==> src/rtl/mmio_pkg.sv <==
`default_nettype none
// ============================================================================
// Module   : mmio_pkg
// Purpose  : Register offsets, STATUS bit positions and status packing for
//            the exit/console MMIO window.
// Revision : 1.0 - initial release
// ============================================================================
package mmio_pkg;

    localparam logic [3:0] OFF_TXDATA = 4'h0;
    localparam logic [3:0] OFF_STATUS = 4'h4;
    localparam logic [3:0] OFF_EXIT   = 4'h8;
    localparam logic [3:0] OFF_CYCLE  = 4'hC;

    localparam int ST_EMPTY     = 0;
    localparam int ST_FULL      = 1;
    localparam int ST_HALTED    = 2;
    localparam int ST_OVERFLOW  = 3;
    localparam int ST_TIMEOUT   = 4;
    localparam int ST_COUNT_LSB = 8;

    function automatic logic [31:0] pack_status(
        input logic       empty,
        input logic       full,
        input logic       halted,
        input logic       overflow,
        input logic       timeout,
        input logic [7:0] count
    );
        logic [31:0] w_word;
        w_word                        = '0;
        w_word[ST_EMPTY]              = empty;
        w_word[ST_FULL]               = full;
        w_word[ST_HALTED]             = halted;
        w_word[ST_OVERFLOW]           = overflow;
        w_word[ST_TIMEOUT]            = timeout;
        w_word[ST_COUNT_LSB +: 8]     = count;
        return w_word;
    endfunction

endpackage
`default_nettype wire

==> src/rtl/sync_fifo.sv <==
`default_nettype none
// ============================================================================
// Module   : sync_fifo
// Purpose  : Single-clock FIFO; a pop on a full FIFO frees room for a push
//            in the same cycle.
// Revision : 1.0 - initial release
// ============================================================================
module sync_fifo #(
    parameter int WIDTH = 8,
    parameter int DEPTH = 16
) (
    input  logic                       clock,
    input  logic                       reset,
    input  logic                       push,
    input  logic                       pop,
    input  logic [WIDTH-1:0]           wdata,
    output logic [WIDTH-1:0]           rdata,
    output logic                       full,
    output logic                       empty,
    output logic [$clog2(DEPTH):0]     count
);

    localparam int AW = $clog2(DEPTH);
    localparam int CW = AW + 1;

    logic [WIDTH-1:0] r_mem [DEPTH];
    logic [AW-1:0]    r_wr_ptr;
    logic [AW-1:0]    r_rd_ptr;
    logic [CW-1:0]    r_count;
    logic             w_pop;
    logic             w_push;

    assign empty  = (r_count == '0);
    assign full   = (r_count == CW'(DEPTH));
    assign count  = r_count;
    assign rdata  = r_mem[r_rd_ptr];
    assign w_pop  = pop && !empty;
    assign w_push = push && (!full || w_pop);

    // Storage carries no reset; only pointers and count define validity.
    always_ff @(posedge clock) begin
        if (w_push) begin
            r_mem[r_wr_ptr] <= wdata;
        end
    end

    always_ff @(posedge clock or negedge reset) begin
        if (!reset) begin
            r_wr_ptr <= '0;
            r_rd_ptr <= '0;
            r_count  <= '0;
        end else begin
            if (w_push) begin
                r_wr_ptr <= r_wr_ptr + AW'(1);
            end
            if (w_pop) begin
                r_rd_ptr <= r_rd_ptr + AW'(1);
            end
            case ({w_push, w_pop})
                2'b10:   r_count <= r_count + CW'(1);
                2'b01:   r_count <= r_count - CW'(1);
                default: r_count <= r_count;
            endcase
        end
    end

endmodule
`default_nettype wire

==> src/rtl/mmio_exit_console.sv <==
`default_nettype none
// ============================================================================
// Module   : mmio_exit_console
// Purpose  : MMIO console FIFO, exit-code latch and run-limit cycle counter
//            sitting on the data-memory bus.
// Revision : 1.0 - initial release
// ============================================================================
module mmio_exit_console
    import mmio_pkg::*;
#(
    parameter logic [31:0] BASE_ADDR      = 32'hFFFF_0000,
    parameter int          FIFO_DEPTH     = 16,
    parameter logic [31:0] TIMEOUT_CYCLES = 32'd100000
) (
    input  logic        clock,
    input  logic        reset,
    input  logic        bus_write_enable,
    input  logic [31:0] bus_addr,
    input  logic [31:0] bus_write_data,
    output logic [31:0] bus_read_data,
    output logic        bus_hit,
    output logic        tx_valid,
    output logic [7:0]  tx_data,
    input  logic        tx_ready,
    output logic        halted,
    output logic [31:0] exit_code,
    output logic        done,
    output logic        timeout,
    output logic        overflow,
    output logic [31:0] cycle_count
);

    localparam int CW = $clog2(FIFO_DEPTH) + 1;

    logic [3:0]    w_offset;
    logic          w_wr;
    logic          w_push;
    logic          w_exit_wr;
    logic          w_full;
    logic          w_empty;
    logic [CW-1:0] w_count;
    logic [31:0]   w_count_ext;
    logic [31:0]   w_status;

    logic          r_halted;
    logic [31:0]   r_exit_code;
    logic          r_timeout;
    logic          r_overflow;
    logic [31:0]   r_cycle_count;

    assign w_offset    = bus_addr[3:0];
    assign bus_hit     = (bus_addr[31:4] == BASE_ADDR[31:4]);
    assign w_wr        = bus_write_enable && bus_hit;
    // A halted machine accepts no further console or exit traffic.
    assign w_push      = w_wr && (w_offset == OFF_TXDATA) && !r_halted;
    assign w_exit_wr   = w_wr && (w_offset == OFF_EXIT) && !r_halted;
    assign w_count_ext = 32'(w_count);

    sync_fifo #(
        .WIDTH (8),
        .DEPTH (FIFO_DEPTH)
    ) u_fifo (
        .clock (clock),
        .reset (reset),
        .push  (w_push),
        .pop   (tx_ready),
        .wdata (bus_write_data[7:0]),
        .rdata (tx_data),
        .full  (w_full),
        .empty (w_empty),
        .count (w_count)
    );

    always_ff @(posedge clock or negedge reset) begin
        if (!reset) begin
            r_halted      <= 1'b0;
            r_exit_code   <= '0;
            r_timeout     <= 1'b0;
            r_overflow    <= 1'b0;
            r_cycle_count <= '0;
        end else begin
            if (w_exit_wr) begin
                r_halted    <= 1'b1;
                r_exit_code <= bus_write_data;
            end
            // Full FIFO only takes the byte if the consumer pops this edge.
            if (w_push && w_full && !tx_ready) begin
                r_overflow <= 1'b1;
            end
            if (!r_halted && !r_timeout) begin
                if (r_cycle_count + 32'd1 >= TIMEOUT_CYCLES) begin
                    r_cycle_count <= TIMEOUT_CYCLES;
                    r_timeout     <= 1'b1;
                end else begin
                    r_cycle_count <= r_cycle_count + 32'd1;
                end
            end
        end
    end

    assign w_status = pack_status(w_empty, w_full, r_halted, r_overflow,
                                  r_timeout, w_count_ext[7:0]);

    always_comb begin
        bus_read_data = '0;
        if (bus_hit) begin
            case (w_offset)
                OFF_STATUS: bus_read_data = w_status;
                OFF_EXIT:   bus_read_data = r_exit_code;
                OFF_CYCLE:  bus_read_data = r_cycle_count;
                default:    bus_read_data = '0;
            endcase
        end
    end

    assign tx_valid    = !w_empty;
    assign halted      = r_halted;
    assign exit_code   = r_exit_code;
    assign done        = r_halted && w_empty;
    assign timeout     = r_timeout;
    assign overflow    = r_overflow;
    assign cycle_count = r_cycle_count;

endmodule
`default_nettype wire

==> config.mk <==
export PLATFORM = ihp-sg13g2
export DESIGN_NAME = mmio_exit_console
export DESIGN_NICKNAME = d
export VERILOG_FILES = /design/src/rtl/mmio_pkg.sv /design/src/rtl/sync_fifo.sv /design/src/rtl/mmio_exit_console.sv
export SDC_FILE = /design/constraint.sdc
export NUM_CORES = 1
export LEC_CHECK = 0
export BUFFER_PORTS_ARGS = -buffer_cell sg13g2_buf_4
export CAP_MARGIN = 20
export CORE_MARGIN = 30
export CORE_UTILIZATION = 50
export DETAILED_ROUTE_END_ITERATION = 12
export GPL_ROUTABILITY_DRIVEN = 0
export GPL_TIMING_DRIVEN = 0
export HOLD_SLACK_MARGIN = 0.15
export PLACE_DENSITY = 0.85
export SYNTH_ARGS = -nofsm -noshare
export SYNTH_HDL_FRONTEND = slang
export SYNTH_SLANG_ARGS = --single-unit
==> constraint.sdc <==
create_clock -name clock -period 2.8 [get_ports clock]
set_input_delay 0.42 -clock clock [delete_from_list [all_inputs] [get_ports clock]]
set_output_delay 0.42 -clock clock [all_outputs]
set_load 0.01 [all_outputs]
==> run_results.csv, run 1 <==
group,metric,value,unit
logic_synthesis,netlist_area,17800,sq um
global_routing,grt_usage,8.42,%
finish,nFillCells,1542,
clock_network,h-tree-depth,5,
clock_network,cts_hold_repair.buffers,0,
setup_path,timing.critical_path.to,"bus_read_data[5]",
clock_network,tritoncts,"done",
logic_synthesis,synth_cell_type_count,35,
timing,timing.fmax,0.375,GHz
drt,detailedRoute.firstIterationViolations,409,
setup_path,cp-start-kind,"input port",
setup_path,critPathLaunch,"bus_addr[15]",
setup_path,worst_ep_required_time,2380,ps
floorplanning,floorplan.io_pins,178,
logic_synthesis,synthCells,757,
finish,synthToLayoutAreaGrowth,28.7,%
global_routing,grt_pass1_wl,58.1,mm
timing,hold_ws,238,ps
timing,min_period_over_period,95.3,%
setup_path,crit_top_cell,"sg13g2_buf_4",
logic_synthesis,synth-main-ff-cell,"sg13g2_dfrbpq_1",
clock_network,cts_root_buf,"sg13g2_buf_8",
clock_network,clockBufferDepth,3,
finish,antenna_cells_inserted,0,
timing,setup_tns,0,ps
clock_network,cts-buffers-inserted,49,
logic_synthesis,most_area_hungry_cell_type_in_the_yosys_netlist,"sg13g2_dfrbpq_1",
flow_run,drv_cap,0,
drt,postRouteWirelength,39.2,mm
finish,multi_input_area,7050,sq um
drt,vias_per_instance,5.97,
pwr,p_leak,935,nW
clock_network,clk_pin_slew_worst_paths,30,ps
global_routing,grt_overflow_total,0,
floorplanning,floorplan_die_area,61900,sq um
clock_network,clock_sinks,193,
timing,final.min_clock_period,2670,ps
setup_path,end_kind,"output pin",
pwr,pwr_density_cell,328,nW/um^2
setup_path,cpMaxStageDelayCell,"sg13g2_nand4_1",
clock_network,post-cts-setup-buffer-count,0,
global_routing,first_global_vias,7321,
floorplanning,floorplan.die.height,249,um
finish,fin_nets,1219,
floorplanning,floorplan.die.width,249,um
logic_synthesis,netlist_top_cells_area,"sg13g2_dfrbpq_1, sg13g2_mux2_1, sg13g2_mux4_1",
logic_synthesis,synth.cells.most_frequent,"sg13g2_dfrbpq_1, sg13g2_mux2_1, sg13g2_buf_1",
drt,detail_route.drc_violations,0,
timing,max_fanout_violation_count,1,
timing,timing.slew.headroom,81.2,%
global_routing,grt_antenna_before_repair,0,
timing,max_slew.worst_pin.slew,471,ps
logic_synthesis,synthesis.area_per_instance,23.6,sq um
setup_path,critical_path.max_stage_delay,220,ps
setup_path,path_class,"input port to output pin",
setup_path,setup.reg_to_reg.worst_slack,990,ps
logic_synthesis,yosysWarnings,1,
setup_path,reg2reg_to,"u_fifo.r_mem[10][6]$_DFFE_PP_",
logic_synthesis,post-synth-top-area-fraction,53.0,%
place,postPlaceCellArea,21400,sq um
finish,seqCellArea,9450,sq um
timing,report.final.hold_viol_count,0,
floorplanning,tap_cells,0,
floorplanning,design.core.area,34900,sq um
timing,pins_over_their_slew_limit,0,
global_routing,grt_start_max_net_pins,17,
pwr,totalPowerFinal,0.00754,W
finish,drive_above_1_share,23.5,%
timing,rsz_0062_raised_after_global_routing,"false",
pwr,power.ir.vdd_worst,2.90,mV
logic_synthesis,ys_seq_elements,193,
drt,dr.pass1.iters,5,
setup_path,r2r_cells,11,
timing,worst_clock_skew,6.53,ps
finish,layout.core_utilization,65.9,%
drt,total_vias_in_the_final_route,6868,
clock_network,worst_skew_pair.late_latency,370,ps
floorplanning,placement_rows,49,
setup_path,worst_r2r_startpoint,"u_fifo.count[2]$_DFFE_PN0P_",
place,place.port_buffers,154,
setup_path,crit_chain,"buf_4 -> or4_1 -> nor4_2 -> nand4_1 -> buf_4 -> buf_2 -> buf_4 -> buf_2 -> buf_4 -> buf_1 -> buf_2 -> buf_2 -> nor2_1 -> buf_4",
outcome,violations,"max-fanout violations",
place,hpwl_after_detailed_placement,30.8,mm
setup_path,critPathArrivalTime,2250,ps
logic_synthesis,synth_seq_area_share,53.0,%
finish,fin_area,23000,sq um
drt,routedWlPerCell,34.1,um
setup_path,crit_fanout,8,
timing,finalSetupViolations,0,
min_path,hold_crit_class,"input port to flip-flop",
floorplanning,start_util,51.2,%
logic_synthesis,synth.most_common_cell,"sg13g2_dfrbpq_1",
outcome,run_status,"complete, but fails checks",
drt,final_antenna_net_count,0,
==> sequential cells by signal, summed over array words and instances, names as in the netlist <==
name,cells
u_fifo.r_mem,128
exit_code,32
cycle_count,17
u_fifo.count,5
u_fifo.r_rd_ptr,4
u_fifo.r_wr_ptr,4
halted,1
overflow,1
timeout,1
==> layout by cell type (no fill, tap or decap), types with 7 or more instances in the layout <==
cell,synthesis,routed
sg13g2_buf_2,12,15
sg13g2_nand2_1,29,29
sg13g2_nor4_1,15,15
sg13g2_nor3_1,10,10
sg13g2_tielo,1,15
sg13g2_dfrbpq_1,193,193
sg13g2_nand4_1,9,9
sg13g2_buf_1,54,99
sg13g2_nor4_2,15,15
sg13g2_buf_4,9,163
sg13g2_nand2b_1,10,10
sg13g2_a21oi_1,19,19
sg13g2_buf_16,1,17
sg13g2_nand3_1,7,7
sg13g2_xnor2_1,10,10
sg13g2_nor2_1,20,20
sg13g2_o21ai_1,14,14
sg13g2_mux2_1,162,162
sg13g2_a22oi_1,19,19
sg13g2_inv_1,16,17
sg13g2_tiehi,1,128
sg13g2_mux4_1,40,40
sg13g2_and2_1,30,30
sg13g2_buf_8,23,56
==> worst min-delay path by stage <==
stage,start,endpoint,slack (ps),depth (start not counted)
global placement,overflow$_DFFE_PN0P_,overflow$_DFFE_PN0P_,290,1
finish,bus_write_data[9],exit_code[9]$_DFFE_PN0P_,240,2
global route,bus_write_data[20],exit_code[20]$_DFFE_PN0P_,210,2
floorplan,u_fifo.r_wr_ptr[1]$_DFFE_PN0P_,u_fifo.r_wr_ptr[1]$_DFFE_PN0P_,280,1
detailed placement,u_fifo.r_wr_ptr[1]$_DFFE_PN0P_,u_fifo.r_wr_ptr[1]$_DFFE_PN0P_,300,1
CTS,bus_write_data[9],exit_code[9]$_DFFE_PN0P_,210,2
==> where the power goes <==
| group | internal [W] | switching (W) |
|---|---|---|
| clock network | 0.00170 | 0.000852 |
| logic | 0.000747 | 0.000432 |
| registers | 0.00380 | 0.0000174 |
| total | 0.00624 | 0.00130 |
==> routing by layer <==
layer / part of all wire, % / track usage [%] / vias to the layer above / wire length, um
Metal5: 0.059 / 0 / - / 23
Metal4: 2.7 / 0.0490 / 5 / 1070
Metal3: 44 / 13.2 / 176 / 17100
Metal2: 54 / 21.2 / 3140 / 21100
Metal1: - / - / 3547 / -
==> critical path: cells and delay by family <==
kind	cells	cell delay [ps]
buf+inv	10	1190
simple gates	4	630
==> cells by family (layout without fill, tap and decap cells) <==
kind of cell    after synthesis  count (layout)  synth area share, %
mux                         202             202                 25.0
simple gates                169             169                 9.87
flops                       193             193                 53.0
buf+inv                     116             368                 7.37
xor+xnor                     13              13                 1.06
other cells                   2             143               0.0814
compound gates               62              62                 3.59
==> cell type report <==
cell class / instances / area share, %
Sequential cell: 193 / 41.2
Multi-Input combinational cell: 446 / 30.7
Clock buffer: 49 / 6.55
Buffer: 99 / 5.31
Clock inverter: 1 / 0.0237
Tie cell: 143 / 4.52
Inverter: 17 / 0.411
Timing Repair Buffer: 202 / 11.3
==> timing repair <==
item,in CTS,in global routing
setup endpoints to repair,8,8
gates resized for setup,1,2
pin swaps,1,1
==> metrics by stage <==
step           std cells  worst slack, ps
2_1_floorplan        898             1000
3_3_place_gp        1052              567
3_5_place_dp        1100            -73.3
4_1_cts             1150             7.55
5_1_grt             1150             10.5
6_report            1150              131
Note: power is estimated with default switching activity, not from simulation.
==> run 2: changes to the inputs <==
- CTS_BUF_LIST: default -> sg13g2_buf_8
==> run_results.csv, run 2 (synthesized netlist as in run 1, its figures left out) <==
group,metric,value,unit
outcome,run_status,"complete, but fails checks",
outcome,violations,"max-fanout violations",
pwr,totalPowerFinal,0.00705,W
finish,antenna_cells_inserted,0,
timing,worst_clock_skew,6.82,ps
clock_network,cts_hold_repair.buffers,0,
finish,drive_above_1_share,23.5,%
finish,layout.cells.most_common,"sg13g2_dfrbpq_1",
timing,rsz_0062_raised_after_global_routing,"false",
pwr,p_leak,942,nW
setup_path,reg2reg_to,"u_fifo.r_mem[12][6]$_DFFE_PP_",
timing,setup_tns,0,ps
timing,pins_over_their_slew_limit,0,
floorplanning,placement_rows,49,
pwr,power.clock.fraction,29.3,%
clock_network,tritoncts,"done",
pwr,psw,0.00122,W
finish,synthToLayoutAreaGrowth,26.8,%
setup_path,critical_path.max_stage_delay,210,ps
drt,final_antenna_net_count,0,
global_routing,first_global_vias,7307,
min_path,worst_hold_startpoint,"bus_write_data[9]",
place,hpwl_after_detailed_placement,30.8,mm
setup_path,crit_top_cell,"sg13g2_buf_4",
global_routing,grt_usage,8.37,%
pwr,power_frac_comb,16.6,%
drt,total_vias_in_the_final_route,6814,
clock_network,worst_skew_pair.late_latency,310,ps
flow_run,drv_cap,0,
floorplanning,floorplan.io_pins,178,
pwr,power.ir.vdd_worst,2.83,mV
place,place.port_buffers,154,
timing,timing.slew.headroom,82.0,%
setup_path,path_class,"input port to output pin",
timing,timing.fmax,0.378,GHz
pwr,sw_frac_of_total,17.3,%
floorplanning,design.core.area,34900,sq um
clock_network,clockBufferDepth,3,
pwr,power.share.sequential,54.1,%
timing,min_period_over_period,94.6,%
setup_path,cp-start-kind,"input port",
clock_network,cts-buffers-inserted,49,
setup_path,crit_chain,"buf_4 -> or4_1 -> nor4_2 -> nand4_1 -> buf_4 -> buf_2 -> buf_4 -> buf_2 -> buf_4 -> buf_1 -> buf_2 -> buf_2 -> nor2_1 -> buf_4",
timing,report.final.hold_viol_count,0,
finish,most_flops_register,"u_fifo.r_mem",
drt,routedWlPerCell,33.9,um
drt,dr.pass1.iters,5,
place,postPlaceCellArea,21400,sq um
place,dp_slack,-73.3,ps
timing,finalSetupViolations,0,
global_routing,grt_overflow_total,0,
floorplanning,start_util,51.2,%
drt,detailedRoute.firstIterationViolations,377,
timing,post-route-worst-setup-slack,152,ps
global_routing,grt_antenna_before_repair,0,
finish,largest_register_ffs,128,
timing,final.min_clock_period,2650,ps
min_path,min_path_cells,2,
global_routing,grt_start_max_net_pins,17,
pwr,pwr_density_cell,312,nW/um^2
setup_path,worst_ep_required_time,2380,ps
finish,most-common-layout-cells,"sg13g2_dfrbpq_1, sg13g2_buf_4, sg13g2_mux2_1, sg13g2_tiehi, sg13g2_buf_1",
clock_network,h-tree-depth,5,
setup_path,setup.reg_to_reg.worst_slack,1000,ps
setup_path,critPathArrivalTime,2230,ps
min_path,min_to,"exit_code[9]$_DFFE_PN0P_",
setup_path,crit_fanout,8,
finish,fin_nets,1219,
drt,detail_route.drc_violations,0,
timing,max_slew.worst_pin.slew,452,ps
floorplanning,floorplan_die_area,61900,sq um
timing,max_fanout_violation_count,1,
global_routing,grt_pass1_wl,57.8,mm
floorplanning,floorplan.die.height,249,um
setup_path,worst_r2r_startpoint,"u_fifo.count[2]$_DFFE_PN0P_",
drt,postRouteWirelength,39.0,mm
finish,fin_area,22600,sq um
clock_network,clk_pin_slew_worst_paths,30,ps
clock_network,cts_root_buf,"sg13g2_buf_8",
floorplanning,floorplan.die.width,249,um
floorplanning,tap_cells,0,
clock_network,clock_sinks,193,
clock_network,post-cts-setup-buffer-count,0,
pwr,power.internal,0.00582,W
setup_path,end_kind,"output pin",
setup_path,r2r_cells,11,
setup_path,cpMaxStageDelayCell,"sg13g2_or4_1",
drt,vias_per_instance,5.93,
min_path,hold_crit_class,"input port to flip-flop",
run 2: changes by cell type in the layout (fill, tap and decap cells not counted):
cell           previous run  this run
sg13g2_buf_16            17         1
sg13g2_buf_8             56        72
run 2: worst max-delay path: cells and delay by family:
| kind | cells | cell delay (ps) |
|---|---|---|
| buffers and inverters | 10 | 1180 |
| AND/OR/NAND/NOR | 4 | 620 |
run 2: worst max-delay path by stage:
stage / cells past startpoint / start / slack (ps) / to
detailed placement: 14 / bus_addr[15] / -70 / bus_read_data[5]
floorplan: 9 / bus_addr[15] / 1000 / bus_read_data[21]
CTS: 14 / bus_addr[15] / 8 / bus_read_data[5]
finish: 14 / bus_addr[15] / 150 / bus_read_data[5]
global placement: 10 / bus_addr[15] / 570 / bus_read_data[12]
global route: 14 / bus_addr[15] / 10 / bus_read_data[5]
run 2: repair_timing:
action / CTS / global route
setup endpoints to repair: 8 / 8
gates resized for setup: 1 / 2
pin swaps: 1 / 1
run 2: layer usage:
metal / track usage, % / vias to the layer above / share of wire, % / wire length, um
Metal1: - / 3546 / - / -
Metal2: 20.9 / 3111 / 54 / 20900
Metal3: 13.3 / 155 / 44 / 17100
Metal4: 0.0490 / 2 / 2.8 / 1080
Metal5: 0 / - / 0.056 / 22
run 2: final cells by class:
class	instances	area [sq um]
sequential	193	9450
inverter	17	94.3
clock inverter	1	5.44
fill	1586	12200
buffer	99	1220
multi-input combinational	446	7050
timing repair buffer	202	2590
clock buffer	49	1160
tie	143	1040
run 2: power groups by stage:
stage                     Clock, W  Combinational [W]  Sequential (W)
after floorplan                  0           0.000915         0.00384
after global placement           0            0.00111         0.00384
after detailed placement         0            0.00116         0.00385
after CTS                  0.00207            0.00117         0.00381
after global routing       0.00218            0.00123         0.00381
final                      0.00206            0.00117         0.00381
run 2: per-stage QoR:
| stage | instances | hold WS [ps] | utilization (%) |
|---|---|---|---|
| 6_report | 1150 | 303 | 64.9 |
| 5_1_grt | 1150 | 275 | 64.9 |
| 2_1_floorplan | 898 | 282 | - |
| 3_3_place_gp | 1052 | 293 | 60.5 |
| 4_1_cts | 1150 | 280 | 64.9 |
| 3_5_place_dp | 1100 | 295 | 61.5 |
==> run 3: changes to the inputs <==
- CORE_UTILIZATION: 50 -> 62
- PLACE_DENSITY: 0.85 -> 0.95
==> run_results.csv, run 3 (synthesized netlist as in run 1, its figures left out) <==
group,metric,value,unit
clock_network,h-tree-depth,5,
global_routing,gr-usage-metal2,26.8,%
drt,final_antenna_net_count,0,
pwr,pwr_density_cell,312,nW/um^2
timing,finalSetupViolations,0,
setup_path,setup.reg_to_reg.worst_slack,870,ps
timing,max_fanout_violation_count,1,
pwr,p_leak,552,nW
clock_network,cts_hold_repair.buffers,0,
setup_path,worst_ep_required_time,2380,ps
min_path,hold_crit_class,"input port to flip-flop",
finish,fin_cells,1152,
finish,drive_above_1_share,23.6,%
setup_path,reg2reg_to,"u_fifo.r_mem[11][5]$_DFFE_PP_",
timing,worst_clock_skew,9.29,ps
clock_network,clk_pin_slew_worst_paths,30,ps
global_routing,grt_antenna_before_repair,0,
floorplanning,start_util,63.5,%
place,hpwl_after_detailed_placement,31.3,mm
clock_network,clock_sinks,193,
drt,routedWlPerCell,35.6,um
timing,hold_ws,305,ps
floorplanning,floorplan.die.height,230,um
timing,report.final.hold_viol_count,0,
finish,largest_register_ffs,128,
clock_network,clockBufferDepth,3,
finish,synthToLayoutAreaGrowth,27.0,%
floorplanning,tap_cells,0,
drt,postRouteWirelength,41.0,mm
timing,rsz_0062_raised_after_global_routing,"false",
global_routing,grt_overflow_total,0,
setup_path,end_kind,"output pin",
drt,vias_per_instance,6.34,
finish,most_flops_register,"u_fifo.r_mem",
drt,dr.pass1.iters,4,
flow_run,drv_cap,0,
clock_network,cts-buffers-inserted,49,
outcome,violations,"max-fanout violations",
global_routing,grt_usage,10.4,%
finish,layout.cells.most_common,"sg13g2_dfrbpq_1",
clock_network,tritoncts,"done",
setup_path,crit_fanout,8,
finish,most-common-layout-cells,"sg13g2_dfrbpq_1, sg13g2_buf_4, sg13g2_mux2_1, sg13g2_tiehi, sg13g2_buf_1",
floorplanning,placement_rows,44,
global_routing,metal4_usage_in_global_routing,0.251,%
setup_path,cp-start-kind,"input port",
finish,fin_nets,1221,
min_path,min_path_cells,2,
floorplanning,design.core.area,28100,sq um
outcome,run_status,"complete, but fails checks",
clock_network,worst_skew_pair.late_latency,310,ps
floorplanning,floorplan.io_pins,178,
setup_path,critPathArrivalTime,2280,ps
setup_path,r2r_cells,11,
floorplanning,floorplan_die_area,52700,sq um
min_path,worst_hold_startpoint,"bus_write_data[13]",
timing,min_period_over_period,96.3,%
global_routing,grt_pass1_wl,60.4,mm
min_path,min_to,"exit_code[13]$_DFFE_PN0P_",
drt,detailedRoute.firstIterationViolations,445,
setup_path,worst_r2r_startpoint,"u_fifo.count[2]$_DFFE_PN0P_",
timing,timing.slew.headroom,80.9,%
place,place.detailed.instances,1102,
global_routing,first_global_vias,7553,
timing,max_slew.worst_pin.slew,479,ps
drt,detail_route.drc_violations,0,
timing,pins_over_their_slew_limit,0,
pwr,power.ir.vdd_worst,2.65,mV
finish,antenna_cells_inserted,0,
timing,final.min_clock_period,2700,ps
setup_path,path_class,"input port to output pin",
timing,timing.fmax,0.371,GHz
drt,total_vias_in_the_final_route,7299,
place,place.port_buffers,154,
global_routing,grt_start_max_net_pins,17,
floorplanning,floorplan.die.width,230,um
clock_network,cts_root_buf,"sg13g2_buf_8",
global_routing,grt_use_metal3,15.6,%
global_routing,top_usage_layer,"Metal2",
run 3: cell types whose count changed in the layout (fill, tap and decap cells not counted), sizes merged:
| cell | previous run | this run |
|---|---|---|
| buf | 350 | 352 |
run 3: metrics by stage:
step	total power, W	setup WS, ps	setup TNS, ps	utilization (%)	instance area [sq um]
floorplan	0.00476	1000	0	-	18900
global placement	0.00495	565	0	75.1	21100
detailed placement	0.00501	-80.1	-418	76.4	21500
CTS	0.00704	41.7	0	80.5	22600
global route	0.00721	12.8	0	80.6	22600
finish	0.00706	103	0	80.6	22600
run 3: routing by layer:
| metal | vias up | routed length, um |
|---|---|---|
| Metal1 | 3569 | - |
| Metal2 | 3400 | 21700 |
| Metal3 | 324 | 17300 |
| Metal4 | 6 | 1940 |
| Metal5 | - | 24 |
run 3: cell type report:
cell class	instances	area (sq um)
Buffer	99	1220
Clock buffer	49	1160
Clock inverter	1	5.44
Fill cell	896	5460
Inverter	17	94.3
Multi-Input combinational cell	446	7070
Sequential cell	193	9450
Tie cell	143	1040
Timing Repair Buffer	204	2600
run 3: worst max-delay path, cell delays in order:
cell,delay [ps]
sg13g2_buf_4,60
sg13g2_or4_1,210
sg13g2_nor4_2,90
sg13g2_nand4_1,250
sg13g2_buf_4,150
sg13g2_buf_2,150
sg13g2_buf_4,110
sg13g2_buf_2,120
sg13g2_buf_4,100
sg13g2_buf_1,140
sg13g2_buf_2,120
sg13g2_buf_2,130
sg13g2_a21oi_1,100
sg13g2_buf_4,120
run 3: power breakdown:
group / switching (W) / internal [W] / total, W
Combinational: 0.000438 / 0.000748 / 0.00119
Clock: 0.000779 / 0.00128 / 0.00206
Sequential: 0.0000175 / 0.00380 / 0.00381
run 3: timing repair:
action	CTS	global route
pin swaps	1	1
setup buffers	0	0
resized for setup	2	3
endpoints found under the setup margin	8	8
run 3: worst max-delay path by stage:
stage                              endpoint    startpoint  depth (start not counted)
final                     bus_read_data[12]  bus_addr[15]                         14
after global routing       bus_read_data[7]  bus_addr[15]                         14
after CTS                 bus_read_data[12]   bus_addr[7]                         14
after detailed placement  bus_read_data[12]  bus_addr[11]                         14
after global placement    bus_read_data[10]  bus_addr[11]                         10
after floorplan           bus_read_data[21]  bus_addr[15]                          9
